File: src/rtl/leb128_encoder_if.sv
// Request and byte-stream handshake bundle for the LEB128 encoder.
// master drives requests and sink readiness; slave is the encoder itself.
interface leb128_encoder_if #(
  parameter int DW = 64,
  parameter int CW = 4
);
  logic          in_valid;
  logic          in_ready;
  logic [DW-1:0] in_value;
  logic          in_signed;
  logic          in_is64;
  logic          out_valid;
  logic          out_ready;
  logic [7:0]    out_byte;
  logic          out_last;
  logic [CW-1:0] byte_count;

  modport master (
    output in_valid, in_value, in_signed, in_is64, out_ready,
    input  in_ready, out_valid, out_byte, out_last, byte_count
  );

  modport slave (
    input  in_valid, in_value, in_signed, in_is64, out_ready,
    output in_ready, out_valid, out_byte, out_last, byte_count
  );
endinterface

File: src/rtl/leb128_encoder.sv
// Streams a 32/64-bit integer as ULEB128/SLEB128 bytes; first byte one cycle after acceptance.
// Bytes are back-to-back under out_ready; everything holds while out_ready is low, one bubble after the last byte.
module leb128_encoder #(
  parameter int DW = 64,
  parameter int CW = 4
) (
  input  logic            clk,
  input  logic            reset,
  leb128_encoder_if.slave bus
);
  typedef enum logic {IDLE, EMIT} state_t;

  state_t        state, state_next;
  logic [DW-1:0] w, w_next;
  logic          sgn, sgn_next;
  logic          is64, is64_next;
  logic [CW-1:0] cnt, cnt_next;
  logic [7:0]    obyte, obyte_next;
  logic          olast, olast_next;
  logic          ovalid, ovalid_next;
  logic [DW-1:0] w_ext;
  logic [8:0]    enc;

  function automatic logic [DW-1:0] shr7(input logic [DW-1:0] v, input logic s);
    logic [DW-1:0] r;
    if (s) r = $signed(v) >>> 7;
    else   r = v >> 7;
    return r;
  endfunction

  // Returns {last, byte}; the count check caps runaway encodings at the legal maximum length.
  function automatic logic [8:0] gen(input logic [DW-1:0] v, input logic s,
                                     input logic b64, input logic [CW-1:0] c);
    logic [DW-1:0] rest;
    logic          done;
    logic          cap;
    rest = shr7(v, s);
    if (s) done = ((rest == '0) && !v[6]) || ((&rest) && v[6]);
    else   done = (rest == '0);
    cap  = b64 ? (c == CW'(9)) : (c == CW'(4));
    done = done | cap;
    return {done, ~done, v[6:0]};
  endfunction

  assign bus.in_ready   = (state == IDLE);
  assign bus.out_valid  = ovalid;
  assign bus.out_byte   = obyte;
  assign bus.out_last   = olast;
  assign bus.byte_count = cnt;

  always_comb begin
    if (bus.in_signed) w_ext = {{(DW-32){bus.in_value[31]}}, bus.in_value[31:0]};
    else               w_ext = {{(DW-32){1'b0}}, bus.in_value[31:0]};
    if (bus.in_is64)   w_ext = bus.in_value;
  end

  always_comb begin
    state_next  = state;
    w_next      = w;
    sgn_next    = sgn;
    is64_next   = is64;
    cnt_next    = cnt;
    obyte_next  = obyte;
    olast_next  = olast;
    ovalid_next = ovalid;
    enc         = '0;
    case (state)
      IDLE: begin
        if (bus.in_valid) begin
          enc         = gen(w_ext, bus.in_signed, bus.in_is64, '0);
          w_next      = w_ext;
          sgn_next    = bus.in_signed;
          is64_next   = bus.in_is64;
          cnt_next    = '0;
          obyte_next  = enc[7:0];
          olast_next  = enc[8];
          ovalid_next = 1'b1;
          state_next  = EMIT;
        end
      end
      EMIT: begin
        if (ovalid && bus.out_ready) begin
          cnt_next = cnt + CW'(1);
          if (olast) begin
            ovalid_next = 1'b0;
            state_next  = IDLE;
          end else begin
            enc        = gen(shr7(w, sgn), sgn, is64, cnt + CW'(1));
            w_next     = shr7(w, sgn);
            obyte_next = enc[7:0];
            olast_next = enc[8];
          end
        end
      end
      default: state_next = IDLE;
    endcase
  end

  always_ff @(posedge clk) begin
    if (reset) begin
      state  <= IDLE;
      w      <= '0;
      sgn    <= 1'b0;
      is64   <= 1'b0;
      cnt    <= '0;
      obyte  <= 8'h00;
      olast  <= 1'b0;
      ovalid <= 1'b0;
    end else begin
      state  <= state_next;
      w      <= w_next;
      sgn    <= sgn_next;
      is64   <= is64_next;
      cnt    <= cnt_next;
      obyte  <= obyte_next;
      olast  <= olast_next;
      ovalid <= ovalid_next;
    end
  end
endmodule

File: src/flat_wrapper.sv
// flat-port wrapper written by rule: the top's interface ports become plain ports
module leb128_encoder_flat 
#(
  parameter int DW = 64,
  parameter int CW = 4
)
  (clk, reset, bus_in_valid, bus_in_value, bus_in_signed, bus_in_is64, bus_out_ready, bus_in_ready, bus_out_valid, bus_out_byte, bus_out_last, bus_byte_count);
  leb128_encoder_if #(.DW(DW), .CW(CW)) bus_i ();
  input  logic clk;
  input  logic reset;
  input wire logic [$bits(bus_i.in_valid)-1:0] bus_in_valid;
  input wire logic [$bits(bus_i.in_value)-1:0] bus_in_value;
  input wire logic [$bits(bus_i.in_signed)-1:0] bus_in_signed;
  input wire logic [$bits(bus_i.in_is64)-1:0] bus_in_is64;
  input wire logic [$bits(bus_i.out_ready)-1:0] bus_out_ready;
  output wire logic [$bits(bus_i.in_ready)-1:0] bus_in_ready;
  output wire logic [$bits(bus_i.out_valid)-1:0] bus_out_valid;
  output wire logic [$bits(bus_i.out_byte)-1:0] bus_out_byte;
  output wire logic [$bits(bus_i.out_last)-1:0] bus_out_last;
  output wire logic [$bits(bus_i.byte_count)-1:0] bus_byte_count;
  assign bus_i.in_valid = bus_in_valid;
  assign bus_i.in_value = bus_in_value;
  assign bus_i.in_signed = bus_in_signed;
  assign bus_i.in_is64 = bus_in_is64;
  assign bus_i.out_ready = bus_out_ready;
  assign bus_in_ready = bus_i.in_ready;
  assign bus_out_valid = bus_i.out_valid;
  assign bus_out_byte = bus_i.out_byte;
  assign bus_out_last = bus_i.out_last;
  assign bus_byte_count = bus_i.byte_count;
  leb128_encoder #(.DW(DW), .CW(CW)) u_core (.clk(clk), .reset(reset), .bus(bus_i));
endmodule
File: config.mk
export PLATFORM = ihp-sg13g2
export DESIGN_NAME = leb128_encoder_flat
export DESIGN_NICKNAME = d
export VERILOG_FILES = /design/src/rtl/leb128_encoder_if.sv /design/src/rtl/leb128_encoder.sv /design/src/flat_wrapper.sv
export SDC_FILE = /design/constraint.sdc
export NUM_CORES = 1
export LEC_CHECK = 0
export BUFFER_PORTS_ARGS = -buffer_cell sg13g2_buf_2
export CORE_MARGIN = 20
export CORE_UTILIZATION = 54
export CTS_BUF_LIST = sg13g2_buf_4
export DETAILED_ROUTE_END_ITERATION = 6
export PLACE_DENSITY = 0.8
export SYNTH_ARGS = -nofsm -noshare
export SYNTH_HDL_FRONTEND = slang
export SYNTH_SLANG_ARGS = --single-unit
File: constraint.sdc
create_clock -name clk -period 1 [get_ports clk]
set_input_delay 0.15 -clock clk [delete_from_list [all_inputs] [get_ports clk]]
set_output_delay 0.15 -clock clk [all_outputs]
set_load 0.01 [all_outputs]
-- Word-level counts from Yosys, hierarchy flattened
Cells that the tools add are included.
- register bits: 81
- logic and storage cells: 78
- output and inout bits: 15
- bits of input ports: 70
- mux-type cells: 42
- reduce and logical (&&, ||, !) cells: 17
- add/subtract/negate cells: 1
- bitwise operators: 4
- equal/unequal tests: 6
- operator list (operator ; number):
    64-bit two-way mux ; 14
    64-bit zero test ; 2
    64-bit case mux with 2 select lines ; 1
    64-bit AND reduction ; 2
    8-bit two-way mux ; 3
    1-bit two-way mux ; 17
    8-bit case mux with 2 select lines ; 1
    4-bit two-way mux ; 2
    2-bit inequality test (second input constant) ; 4
    4-bit case mux with 2 select lines ; 1
    1-bit case mux with 2 select lines ; 3
    3-bit AND reduction ; 2
    1-bit logical AND ; 5
    4-bit by 1-bit adder with 4-bit output (second input constant) ; 1
    4-bit by 3-bit equality test with 1-bit output (second input constant) ; 1
    4-bit equality test (second input constant) ; 1
    2-bit AND reduction ; 2
    1-bit inverter ; 3
    1-bit zero test ; 2
    1-bit logical OR ; 2
    1-bit bitwise OR ; 1

-- Longest topological paths before layout
Gate-level depths: netlist of the first run.
- word-level depth: 20
- mapped depth: 9
- depth with buffers taken out: 6

-- Worst setup path after synthesis of the first run
No wires, ideal clock.
- kind: register to register
- start: register u_core.w[24]
- end: register u_core.olast (netlist: u_core.bus.out_last)
- data arrival time: 0.910 ns
- clock period less this slack: 1.028 ns
- stages on the path, launching flop included: 7
- slack: -0.028 ns
- data required time: 0.882 ns
- setup time: 0.118 ns
- buffers on the path: 0
- cell sequence: dfrbpq_1 > nor4_1 > nand4_1 > nor4_2 > nor3_2 > o21ai_1 > and3_1
- word-level cells in the longest chain between the ends: 19
- elaborated cells on any way between the ends: 21
- classes of those cells: mux: 15; bitwise: 1; reduce/logical: 5
- ends and longest elaborated chain (what ; RTL line ; source):
    start: declaration ; leb128_encoder.sv:14 ; logic [DW-1:0] w, w_next;
    start signal: assignment ; leb128_encoder.sv:111 ; w <= w_next;
    64-bit two-way mux * (3 in series) ; -- ;
    64-bit two-way mux * ; leb128_encoder.sv:67 ; case (state)
    64-bit two-way mux * ; leb128_encoder.sv:26 ; if (s) r = $signed(v) >>> 7;
    64-bit two-way mux * ; leb128_encoder.sv:84 ; if (olast) begin
    64-bit two-way mux * ; leb128_encoder.sv:82 ; if (ovalid && bus.out_ready) begin
    64-bit two-way mux * ; leb128_encoder.sv:67 ;
    64-bit zero test / 64-bit AND reduction (equally long branches) ; leb128_encoder.sv:38, leb128_encoder.sv:39 ;
    1-bit logical AND ; leb128_encoder.sv:38 ; if (s) done = ((rest == '0) && !v[6]) || ((&rest) && v[6]);
    1-bit logical OR ; leb128_encoder.sv:38 ;
    1-bit two-way mux * ; leb128_encoder.sv:38 ;
    1-bit two-way mux * ; leb128_encoder.sv:84 ;
    1-bit two-way mux * ; leb128_encoder.sv:82 ;
    1-bit two-way mux * ; leb128_encoder.sv:67 ;
    1-bit bitwise OR * ; leb128_encoder.sv:41 ; done = done | cap;
    1-bit two-way mux * ; leb128_encoder.sv:84 ;
    1-bit two-way mux * ; leb128_encoder.sv:82 ;
    1-bit case mux with 2 select lines * ; leb128_encoder.sv:67 ;
    end signal: assignment ; leb128_encoder.sv:116 ; olast <= olast_next;
    end: declaration ; leb128_encoder.sv:19 ; logic olast, olast_next;
Every way passes the cells marked *; elsewhere a longest branch is shown, timed or not. The select of a mux whose other input is x is not followed.
A chain may end at the register's enable or synchronous reset.

-- Worst setup path after layout of the first run
- start: register u_core.w[53]
- end: register u_core.obyte[7] (netlist: u_core.bus.out_byte[7])
- word-level cells in the longest chain between the ends: 20
- elaborated cells on any way between the ends: 22
- classes of those cells: mux: 15; bitwise: 2; reduce/logical: 5
- ends and longest elaborated chain (what ; RTL line ; source):
    64-bit two-way mux * (3 in series) ; -- ;
    64-bit two-way mux * ; leb128_encoder.sv:67 ;
    64-bit two-way mux * ; leb128_encoder.sv:26 ;
    64-bit two-way mux * ; leb128_encoder.sv:84 ;
    64-bit two-way mux * ; leb128_encoder.sv:82 ;
    64-bit two-way mux * ; leb128_encoder.sv:67 ;
    64-bit zero test / 64-bit AND reduction (equally long branches) ; leb128_encoder.sv:38, leb128_encoder.sv:39 ;
    1-bit logical AND ; leb128_encoder.sv:38 ;
    [... 2 more ...] ; -- ;
    1-bit two-way mux * ; leb128_encoder.sv:84 ;
    1-bit two-way mux * ; leb128_encoder.sv:82 ;
    1-bit two-way mux * ; leb128_encoder.sv:67 ;
    1-bit bitwise OR * ; leb128_encoder.sv:41 ;
    1-bit inverter * ; leb128_encoder.sv:42 ; return {done, ~done, v[6:0]};
    8-bit two-way mux * ; leb128_encoder.sv:84 ;
    8-bit two-way mux * ; leb128_encoder.sv:82 ;
    8-bit case mux with 2 select lines * ; leb128_encoder.sv:67 ;
    end signal: assignment ; leb128_encoder.sv:115 ; obyte <= obyte_next;
    end: declaration ; leb128_encoder.sv:18 ; logic [7:0] obyte, obyte_next;
Marks and branches as above.

==> results.sh, run 1 <==
export IMPL_initial_core_util_pct=56.4
export IMPL_cts_root_buf="buf_4"
export IMPL_h_tree_depth=4
export IMPL_worst_pin_slew_ns=0.257
export IMPL_nWellTaps=0
export IMPL_arrival_ns=1.45
export IMPL_fin_ws_ns=-0.280
export IMPL_netSwitchingFraction_pct=23.1
export IMPL_violations="fanout limit, setup timing"
export IMPL_maxSlewHeadroom_pct=89.7
export IMPL_pwr_share_comb_pct=22.3
export IMPL_drv_fanout=1
export IMPL_ios=85
export IMPL_yosysUniqueCellTypes=33
export IMPL_rsz0062_at_grt="true"
export IMPL_numCtsBuffers=17
export IMPL_min_period_over_period_pct=128
export IMPL_vdd_drop_max_uv=10500
export IMPL_p_clk_share_pct=19.0
export IMPL_drc=0
export IMPL_wl_per_cell_um=28.5
export IMPL_insertion_delay_ns=0.29
export IMPL_final_common_cell="buf_1"
export IMPL_status="finished, violations left"
export IMPL_fmax_mhz=781
export IMPL_hp_class="in2reg"
export IMPL_slew_violations=0
export IMPL_n_antenna_cell=0
export IMPL_antenna_found_initial=0
export IMPL_worstPathRequired_ns=1.17
export IMPL_final_cell_mix="buf_1 (165), buf_2 (109), tiehi (74)"
export IMPL_avgSynthCellArea_um2=15.9
export IMPL_grt_usage_pct=11.0
export IMPL_critPathKind="reg2reg"
export IMPL_ys_ff_latch=74
export IMPL_syn_inst=573
export IMPL_clk_pin_slew_ns=0.05
export IMPL_place_ws_ns=-0.239
export IMPL_areaGrowthSynthToFinish_pct=41.7
export IMPL_power_density_nw_per_um2=575
export IMPL_maxCapViolCount=0
export IMPL_p_switching_mw=1.72
export IMPL_drt_iter0_drc=502
export IMPL_overflow=0
export IMPL_fin_crit_ns=1.28
export IMPL_holdBufCountCts=0
export IMPL_grt_pass1_vias=5551
export IMPL_rows=33
export IMPL_sequentialPowerShare_pct=58.7
export IMPL_yosysWarnings=1
export IMPL_p_int_mw=5.72
export IMPL_ant_nets=0
export IMPL_port_buffers=84
export IMPL_cts_tree="done"
export IMPL_routed_via_density=6.37
export IMPL_grt_start_max_net_pins=17
export IMPL_setup_tns_ns=-3.81
export IMPL_place_hpwl_um=17600
export IMPL_place_gp_congestion=0.556
export IMPL_setup_viol=64
export IMPL_vias=5977
export IMPL_p_leak_nw=324
export IMPL_synth_seq_area_share_pct=39.7
export IMPL_cp_end_kind="flip-flop"
export IMPL_first_pass_iters=5
export IMPL_fin_nets=1004
export IMPL_utilization_pct=80.0
export IMPL_clockBufferDepth=2
export IMPL_worst_path_max_fanout=3
export IMPL_die_h_um=170
export IMPL_worst_clock_skew_ns=0.0142
export IMPL_cts_sinks=74
export IMPL_hold_violations=0
export IMPL_die_area_um2=28900
export IMPL_drive_gt1_share_pct=35.9
export IMPL_startpoint_type="flip-flop"
export IMPL_core_area_um2=16200
export IMPL_syn_area_um2=9120
export IMPL_die_w_um=170
export IMPL_finalWirelength_um=26700
export IMPL_grt_pass1_wl_um=36100
power groups by stage:
stage               Sequential (mW)  Clock (mW)  Combinational [mW]
CTS                            4.35        1.37                1.45
global route                   4.38        1.51                1.76
global placement               4.37           0                1.28
detailed placement             4.38           0                1.32
finish                         4.37        1.41                1.66
floorplan                      4.38           0               0.815
through the flow:
stage,instances,hold slack (ns),instance area [µm²],power (mW)
2_1_floorplan,646,0.256,9690,5.19
3_3_place_gp,897,0.302,11700,5.65
3_5_place_dp,898,0.309,11700,5.70
4_1_cts,935,0.100,12500,7.17
5_1_grt,938,0.128,12900,7.65
6_report,938,0.141,12900,7.44
cell usage after synthesis:
cell / n / area [µm²]
buf_2: 9 / 81.6
buf_4: 2 / 29.0
nand3b_1: 1 / 12.7
nor4_2: 1 / 21.8
nor4_1: 27 / 294
inv_2: 1 / 7.26
nand4_1: 30 / 327
nor2b_1: 2 / 18.1
o21ai_1: 45 / 408
nor2_1: 47 / 341
buf_8: 5 / 118
nand2b_1: 1 / 9.07
and2_1: 5 / 45.4
and3_1: 2 / 25.4
nor3_2: 31 / 506
a21oi_1: 39 / 354
nand3_1: 11 / 99.8
a21o_1: 4 / 50.8
dfrbpq_1: 74 / 3630
buf_1: 27 / 196
mux2_1: 32 / 581
or2_1: 2 / 18.1
a22oi_1: 3 / 32.5
and4_1: 2 / 29.0
nand2_2: 25 / 272
nor2_2: 32 / 348
nand2_1: 60 / 435
tiehi: 1 / 7.26
buf_16: 6 / 272
nor2b_2: 6 / 76.2
nor3_1: 10 / 90.7
inv_1: 5 / 27.2
a21oi_2: 25 / 363
final timing paths:
check,from,endpoint,slack (ns),depth (start not counted)
setup / recovery,u_core.w[53],u_core.bus.out_byte[7],-0.28,7
hold / removal,bus_in_valid,u_core.state,0.14,3
setup reg to reg,u_core.w[53],u_core.bus.out_byte[7],-0.28,7
hold reg to reg,u_core.bus.out_byte[2],u_core.bus.out_byte[2],0.32,2
sequential cells by signal, indices dropped and copies added (netlist names):
name / cells
u_core.state: 1
u_core.bus.out_last: 1
u_core.bus.out_byte: 8
u_core.w: 57
u_core.is64: 1
u_core.sgn: 1
u_core.bus.byte_count: 4
u_core.bus.out_valid: 1
routing by layer:
metal | routed length, µm | vias to the layer above | global-route usage [%]
Metal3 | 10400 | 427 | 15.8
Metal4 | 3160 | 11 | 0.351
Metal5 | 97 | - | 0
Metal2 | 13100 | 2805 | 29.6
Metal1 | - | 2734 | -
kinds of logic after synthesis:
family / after synthesis / synth area share (%)
simple gates: 295 / 32.6
compound gates: 116 / 13.2
flops: 74 / 39.7
buf+inv: 55 / 8.02
mux: 32 / 6.36
other cells: 1 / 0.0796
what timing repair did:
action / 4_1_cts / 5_1_grt
cloned: 0 / 0
pin swaps: 53 / 50
gates resized for setup: 56 / 50
setup endpoints to repair: 66 / 70
setup buffers: 14 / 8
endpoints found under the hold margin: 0 / 0
critical path, cell delays in order (launching register included):
cell and delay (ns):
dfrbpq_1 0.21, nor4_2 0.19, nand4_1 0.26, nor4_2 0.18
nor3_2 0.08, buf_1 0.08, nor2_1 0.08, a21oi_1 0.07
cell type report:
| type | instances | area (µm²) |
|---|---|---|
| clock buffers | 17 | 247 |
| clock inverters | 6 | 32.7 |
| repair buffers | 318 | 3460 |
| fillers | 584 | 3240 |
| inverters | 6 | 36.3 |
| multi-input cells | 443 | 4970 |
| flip-flops and latches | 74 | 3650 |
| tie cells | 74 | 537 |
Note: power is estimated with default switching activity, not from simulation.
==> run 2: changes to the inputs <==
--- a/config.mk
+++ b/config.mk
@@ -5,6 +5,7 @@
 export SDC_FILE = /design/constraint.sdc
 export NUM_CORES = 1
 export LEC_CHECK = 0
+export ABC_AREA = 1
 export BUFFER_PORTS_ARGS = -buffer_cell sg13g2_buf_2
 export CORE_MARGIN = 20
 export CORE_UTILIZATION = 54
==> run 2 against run 1 <==
- the run still ends with fanout limit, setup timing unresolved
- sequential cell count did not move
- critical path depth rose by 4
- clock power about the same
- critical endpoint is now u_core.bus.out_last
- largest power group unchanged
==> results.sh, run 2 <==
export IMPL_status="finished, violations left"
export IMPL_violations="fanout limit, setup timing"
export IMPL_die_area_um2=28900
export IMPL_hold_violations=0
export IMPL_numCtsBuffers=17
export IMPL_maxSlewHeadroom_pct=91.1
export IMPL_fmax_mhz=835
export IMPL_cts_root_buf="buf_4"
export IMPL_worstPathRequired_ns=1.16
export IMPL_largest_reg_flops=57
export IMPL_synth_seq_area_share_pct=39.7
export IMPL_grt_pass1_vias=5937
export IMPL_rrSetupSlack_ns=-0.17
export IMPL_holdBufCountCts=0
export IMPL_drc=0
export IMPL_port_buffers=84
export IMPL_worst_path_max_fanout=5
export IMPL_ys_ff_latch=74
export IMPL_min_period_over_period_pct=120
export IMPL_cts_sinks=74
export IMPL_worst_clock_skew_ns=0.00893
export IMPL_wl_metal2_um=13700
export IMPL_slew_violations=0
export IMPL_die_h_um=170
export IMPL_yosysUniqueCellTypes=28
export IMPL_hp_class="in2reg"
export IMPL_antenna_found_initial=0
export IMPL_fin_nets=1114
export IMPL_nWellTaps=0
export IMPL_wl_per_cell_um=26.0
export IMPL_fillCellCount=640
export IMPL_drive_gt1_share_pct=25.8
export IMPL_rsz0062_at_grt="true"
export IMPL_routed_via_density=6.10
export IMPL_slowest_stage="nand3_1"
export IMPL_slowest_delay_ns=0.16
export IMPL_maxCapViolCount=0
export IMPL_initial_core_util_pct=56.5
export IMPL_holdPathStages=2
export IMPL_syn_area_um2=9140
export IMPL_p_leak_nw=313
export IMPL_power_density_nw_per_um2=681
export IMPL_synth_ff_type="dfrbpq_1"
export IMPL_dr_wl_metal4_um=3080
export IMPL_worst_pin_slew_ns=0.222
export IMPL_startpoint_type="input port"
export IMPL_yosysWarnings=1
export IMPL_n_antenna_cell=0
export IMPL_multi_input_area_um2=4530
export IMPL_reg2reg_depth=9
export IMPL_finalWirelength_um=27300
export IMPL_yosysMostFrequentCell="nand2_1"
export IMPL_yosys_top_cells_area="dfrbpq_1 (40%), nand2_1 (12%), o21ai_1 (9.9%), a21oi_1 (8.2%), inv_1 (5.4%)"
export IMPL_cp_end_kind="flip-flop"
export IMPL_grt_usage_pct=11.4
export IMPL_synth_area_leader_cell="dfrbpq_1"
export IMPL_cts_tree="done"
export IMPL_holdWs_ns=0.0487
export IMPL_insertion_delay_ns=0.30
export IMPL_vias=6397
export IMPL_final_common_cell="buf_1"
export IMPL_metal3WireLength_um=10300
export IMPL_final_seq_area_um2=3670
export IMPL_grt_start_max_net_pins=17
export IMPL_fin_ws_ns=-0.198
export IMPL_die_w_um=170
export IMPL_synth_top_cells_by_count="nand2_1 (149), o21ai_1 (100), inv_1 (90)"
export IMPL_clockBufferDepth=2
export IMPL_regMostFlops="u_core.w"
export IMPL_arrival_ns=1.35
export IMPL_clk_pin_slew_ns=0.05
export IMPL_core_area_um2=16200
export IMPL_fin_crit_ns=1.20
export IMPL_areaGrowthSynthToFinish_pct=41.3
export IMPL_syn_inst=710
export IMPL_grt_pass1_wl_um=37600
export IMPL_avgSynthCellArea_um2=12.9
export IMPL_place_gp_congestion=0.514
export IMPL_final_cell_mix="buf_1 (143), nand2_1 (135), buf_2 (102)"
export IMPL_ios=85
export IMPL_rows=33
export IMPL_drv_fanout=1
export IMPL_place_ws_ns=-0.350
export IMPL_place_hpwl_um=18600
export IMPL_critPathKind="in2reg"
export IMPL_vdd_drop_max_uv=13900
export IMPL_ant_nets=0
export IMPL_path_cells="buf_2 -> buf_1 -> nand3_1 -> buf_2 -> o21ai_1 -> nand3_1 -> nor2_2 -> nand3_1 -> nand2_1 -> nand2_1 -> a21oi_1"
export IMPL_first_pass_iters=4
export IMPL_setup_viol=65
export IMPL_overflow=0
export IMPL_cpMostUsedCell="nand3_1"
export IMPL_drt_iter0_drc=482
export IMPL_h_tree_depth=4
export IMPL_synth_top_cell_area_share_pct=39.7
==> run 2: cell count changes in the layout (fill, tap and decap cells not counted), sizes merged, moves of 24 or more <==
cell / before / now
o21ai: 45 / 100
a221oi: 0 / 27
a21oi: 64 / 88
mux2: 32 / 0
inv: 12 / 99
nor4: 28 / 1
nand2: 85 / 152
nor3: 41 / 5
==> run 2: layout make-up <==
class	instances	area share (%)
Timing Repair Buffer	295	25.8
Sequential cell	74	28.5
Clock inverter	6	0.253
Multi-Input combinational cell	489	35.1
Tie cell	74	4.16
Clock buffer	17	1.91
Inverter	93	4.31
==> run 2: worst max-delay path, delay by kind of cell <==
family | cells | cell delay (ns)
buffers and inverters | 3 | 0.31
AO/OA/AOI/OAI | 2 | 0.23
AND/OR/NAND/NOR | 6 | 0.65
==> run 2: where the power goes <==
part / total (mW) / switching [mW] / internal (mW)
Clock: 1.42 / 0.784 / 0.638
Combinational: 2.60 / 1.33 / 1.27
Sequential: 4.76 / 0.205 / 4.56
Total: 8.79 / 2.32 / 6.47
==> run 2: per-layer routing <==
metal   vias up  track usage (%)  share of wire (%)
Metal3      478             16.7                 38
Metal2     2916             29.4                 50
Metal5        -                0               0.48
Metal4       10             1.21                 11
Metal1     2993                -                  -
==> run 2: what timing repair did <==
item                                    in CTS  in global routing
hold endpoints to repair                     0                  0
setup buffers                               11                  8
endpoints found under the setup margin      67                 70
gates resized for setup                     73                 77
pin swaps                                   28                 23
==> run 2: cell families after synthesis <==
family / Yosys count / share of synthesized area (%)
AOI/OAI and AO/OA: 223 / 24.4
xor gates and xnor gates: 2 / 0.318
buffers and inverters: 146 / 13.0
DFF: 74 / 39.7
other: 1 / 0.0794
and+or+nand+nor: 264 / 22.6
==> run 2: metrics by stage <==
step | TNS, ns | cell area (µm²) | cells | util (%) | total power, mW
6_report | -4.48 | 12900 | 1048 | 79.9 | 8.79
5_1_grt | -8.06 | 12900 | 1048 | 79.9 | 9.12
3_5_place_dp | -7.27 | 11500 | 1007 | 71.4 | 6.63
2_1_floorplan | -0.162 | 9690 | 783 | - | 5.77
3_3_place_gp | -5.29 | 11500 | 1006 | 71.4 | 6.54
4_1_cts | -1.03 | 12300 | 1041 | 76.1 | 8.23
==> run 2: worst paths after layout <==
path / end / startpoint
min: u_core.w[58] / reset
max: u_core.bus.out_last / bus_in_value[31]
max reg2reg: u_core.bus.out_last / u_core.w[50]
min reg2reg: u_core.bus.out_byte[2] / u_core.bus.out_byte[2]
==> run 3: changes to the inputs <==
--- a/config.mk
+++ b/config.mk
@@ -5,13 +5,14 @@
 export SDC_FILE = /design/constraint.sdc
 export NUM_CORES = 1
 export LEC_CHECK = 0
-export ABC_AREA = 1
 export BUFFER_PORTS_ARGS = -buffer_cell sg13g2_buf_2
 export CORE_MARGIN = 20
 export CORE_UTILIZATION = 54
 export CTS_BUF_LIST = sg13g2_buf_4
+export CTS_CLUSTER_DIAMETER = 200
 export DETAILED_ROUTE_END_ITERATION = 6
 export PLACE_DENSITY = 0.8
+export RECOVER_POWER = 100
 export SYNTH_ARGS = -nofsm -noshare
 export SYNTH_HDL_FRONTEND = slang
 export SYNTH_SLANG_ARGS = --single-unit
==> run 3 against run 2 <==
- the run still ends with fanout limit, setup timing unresolved
- critical path depth shrank 4
- sequential share of layout area shrank 0.13 points
- clock skew grew 0.0062 ns
- largest cell class unchanged
==> results.sh, run 3 (synthesis results as in run 1) <==
export IMPL_startpoint_type="flip-flop"
export IMPL_hp_class="in2reg"
export IMPL_rows=33
export IMPL_fin_crit_ns=1.28
export IMPL_final_cell_mix="buf_1 (181), buf_2 (95), tiehi (74)"
export IMPL_port_buffers=84
export IMPL_maxCapViolCount=0
export IMPL_finalWirelength_um=26700
export IMPL_setup_tns_ns=-7.25
export IMPL_grt_busiest_layer="Metal2"
export IMPL_die_area_um2=28900
export IMPL_cp_end_kind="flip-flop"
export IMPL_setup_viol=68
export IMPL_worst_clock_skew_ns=0.0151
export IMPL_largest_reg_flops=57
export IMPL_power_density_nw_per_um2=577
export IMPL_status="finished, violations left"
export IMPL_fmax_mhz=779
export IMPL_wl_per_cell_um=28.5
export IMPL_arrival_ns=1.45
export IMPL_h_tree_depth=4
export IMPL_antenna_found_initial=0
export IMPL_globalRoutemetal2Util_pct=29.6
export IMPL_nWellTaps=0
export IMPL_critPathKind="reg2reg"
export IMPL_drt_iter0_drc=560
export IMPL_drv_fanout=1
export IMPL_routed_via_density=6.34
export IMPL_final_common_cell="buf_1"
export IMPL_utilization_pct=79.6
export IMPL_ant_nets=0
export IMPL_grt_pass1_vias=5551
export IMPL_vdd_drop_max_uv=10400
export IMPL_vias=5946
export IMPL_clockBufferDepth=2
export IMPL_die_w_um=170
export IMPL_worst_path_max_fanout=3
export IMPL_overflow=0
export IMPL_first_pass_iters=5
export IMPL_rsz0062_at_grt="true"
export IMPL_grt_util_metal4_pct=0.351
export IMPL_cts_tree="done"
export IMPL_n_antenna_cell=0
export IMPL_fin_ws_ns=-0.284
export IMPL_violations="fanout limit, setup timing"
export IMPL_drc=0
export IMPL_wl_metal2_um=13200
export IMPL_worstPathRequired_ns=1.17
export IMPL_insertion_delay_ns=0.30
export IMPL_regMostFlops="u_core.w"
export IMPL_p_leak_nw=324
export IMPL_cts_root_buf="buf_4"
export IMPL_slowest_stage="nand4_1"
export IMPL_numCtsBuffers=17
export IMPL_ios=85
export IMPL_cts_sinks=74
export IMPL_clk_pin_slew_ns=0.05
export IMPL_slew_violations=0
export IMPL_place_gp_congestion=0.556
export IMPL_place_hpwl_um=17600
export IMPL_drive_gt1_share_pct=34.1
export IMPL_metal3WireLength_um=10500
export IMPL_dpl_cell_count=898
export IMPL_place_ws_ns=-0.239
export IMPL_die_h_um=170
export IMPL_hold_violations=0
export IMPL_fin_nets=1004
export IMPL_fin_cells=938
export IMPL_path_cells="nor4_2 -> nand4_1 -> nor4_2 -> nor3_2 -> buf_1 -> nor2_1 -> a21oi_1"
export IMPL_maxSlewHeadroom_pct=89.7
export IMPL_grt_usage_pct=11.0
export IMPL_dr_wl_metal4_um=3030
export IMPL_worst_pin_slew_ns=0.259
export IMPL_use_metal3_pct=15.8
export IMPL_core_area_um2=16200
export IMPL_areaGrowthSynthToFinish_pct=41.1
export IMPL_hp_start="bus_in_valid"
export IMPL_cp_startpoint="u_core.w[53]"
export IMPL_min_period_over_period_pct=128
export IMPL_initial_core_util_pct=56.4
export IMPL_grt_pass1_wl_um=36100
export IMPL_rr_startpoint="u_core.w[53]"
export IMPL_slowest_delay_ns=0.26
export IMPL_cpMostUsedCell="nor4_2"
export IMPL_grt_start_max_net_pins=17
==> run 3: cell types whose count changed in the layout (fill, tap and decap cells not counted), sizes merged, moves of 23 or more <==
| cell | delta |
|---|---|
| a21oi | -24 |
| a221oi | -27 |
| buf | +23 |
| inv | -87 |
| mux2 | +32 |
| nand2 | -67 |
| nor3 | +36 |
| nor4 | +27 |
| o21ai | -55 |
==> run 3: worst paths after layout <==
kind	end	slack, ns	depth (start not counted)
max	u_core.bus.out_byte[7]	-0.28	7
min	u_core.state	0.14	3
max reg2reg	u_core.bus.out_byte[7]	-0.28	7
min reg2reg	u_core.bus.out_byte[2]	0.31	2
==> run 3: area by class of cell <==
cell class / instances / area [µm²]
repair buffers: 318 / 3400
flip-flops and latches: 74 / 3650
clock inverters: 6 / 32.7
fillers: 598 / 3290
clock buffers: 17 / 247
inverters: 6 / 36.3
multi-input cells: 443 / 4970
tie cells: 74 / 537
==> run 3: worst max-delay path, delay by kind of cell (launching register included) <==
family,cells,cell delay [ns]
flip-flops,1,0.21
AND/OR/NAND/NOR,5,0.80
AO/OA/AOI/OAI,1,0.07
buffers and inverters,1,0.08
==> run 3: report_power, final <==
part	switching, mW	internal (mW)	total [mW]
registers	0.118	4.25	4.36
logic	0.827	0.820	1.65
clock network	0.780	0.638	1.42
total	1.73	5.70	7.43
==> run 3: repair_timing <==
action / in CTS / in global routing
pin swaps: 53 / 50
gates resized for setup: 56 / 50
hold buffers: 0 / 0
endpoints found under the hold margin: 0 / 0
endpoints found under the setup margin: 66 / 70
setup buffers: 14 / 8
==> run 3: routing by layer <==
metal   vias up  part of all wire (%)
Metal1     2734                     -
Metal5        -                  0.19
Metal2     2780                    49
Metal4       10                    11
Metal3      422                    39
==> run 3: through the flow <==
stage	total power, mW	area, µm²	hold WS [ns]
floorplan	5.19	9690	0.256
global placement	5.65	11700	0.302
detailed placement	5.70	11700	0.309
CTS	7.17	12500	0.100
global route	7.64	12900	0.126
finish	7.43	12900	0.141
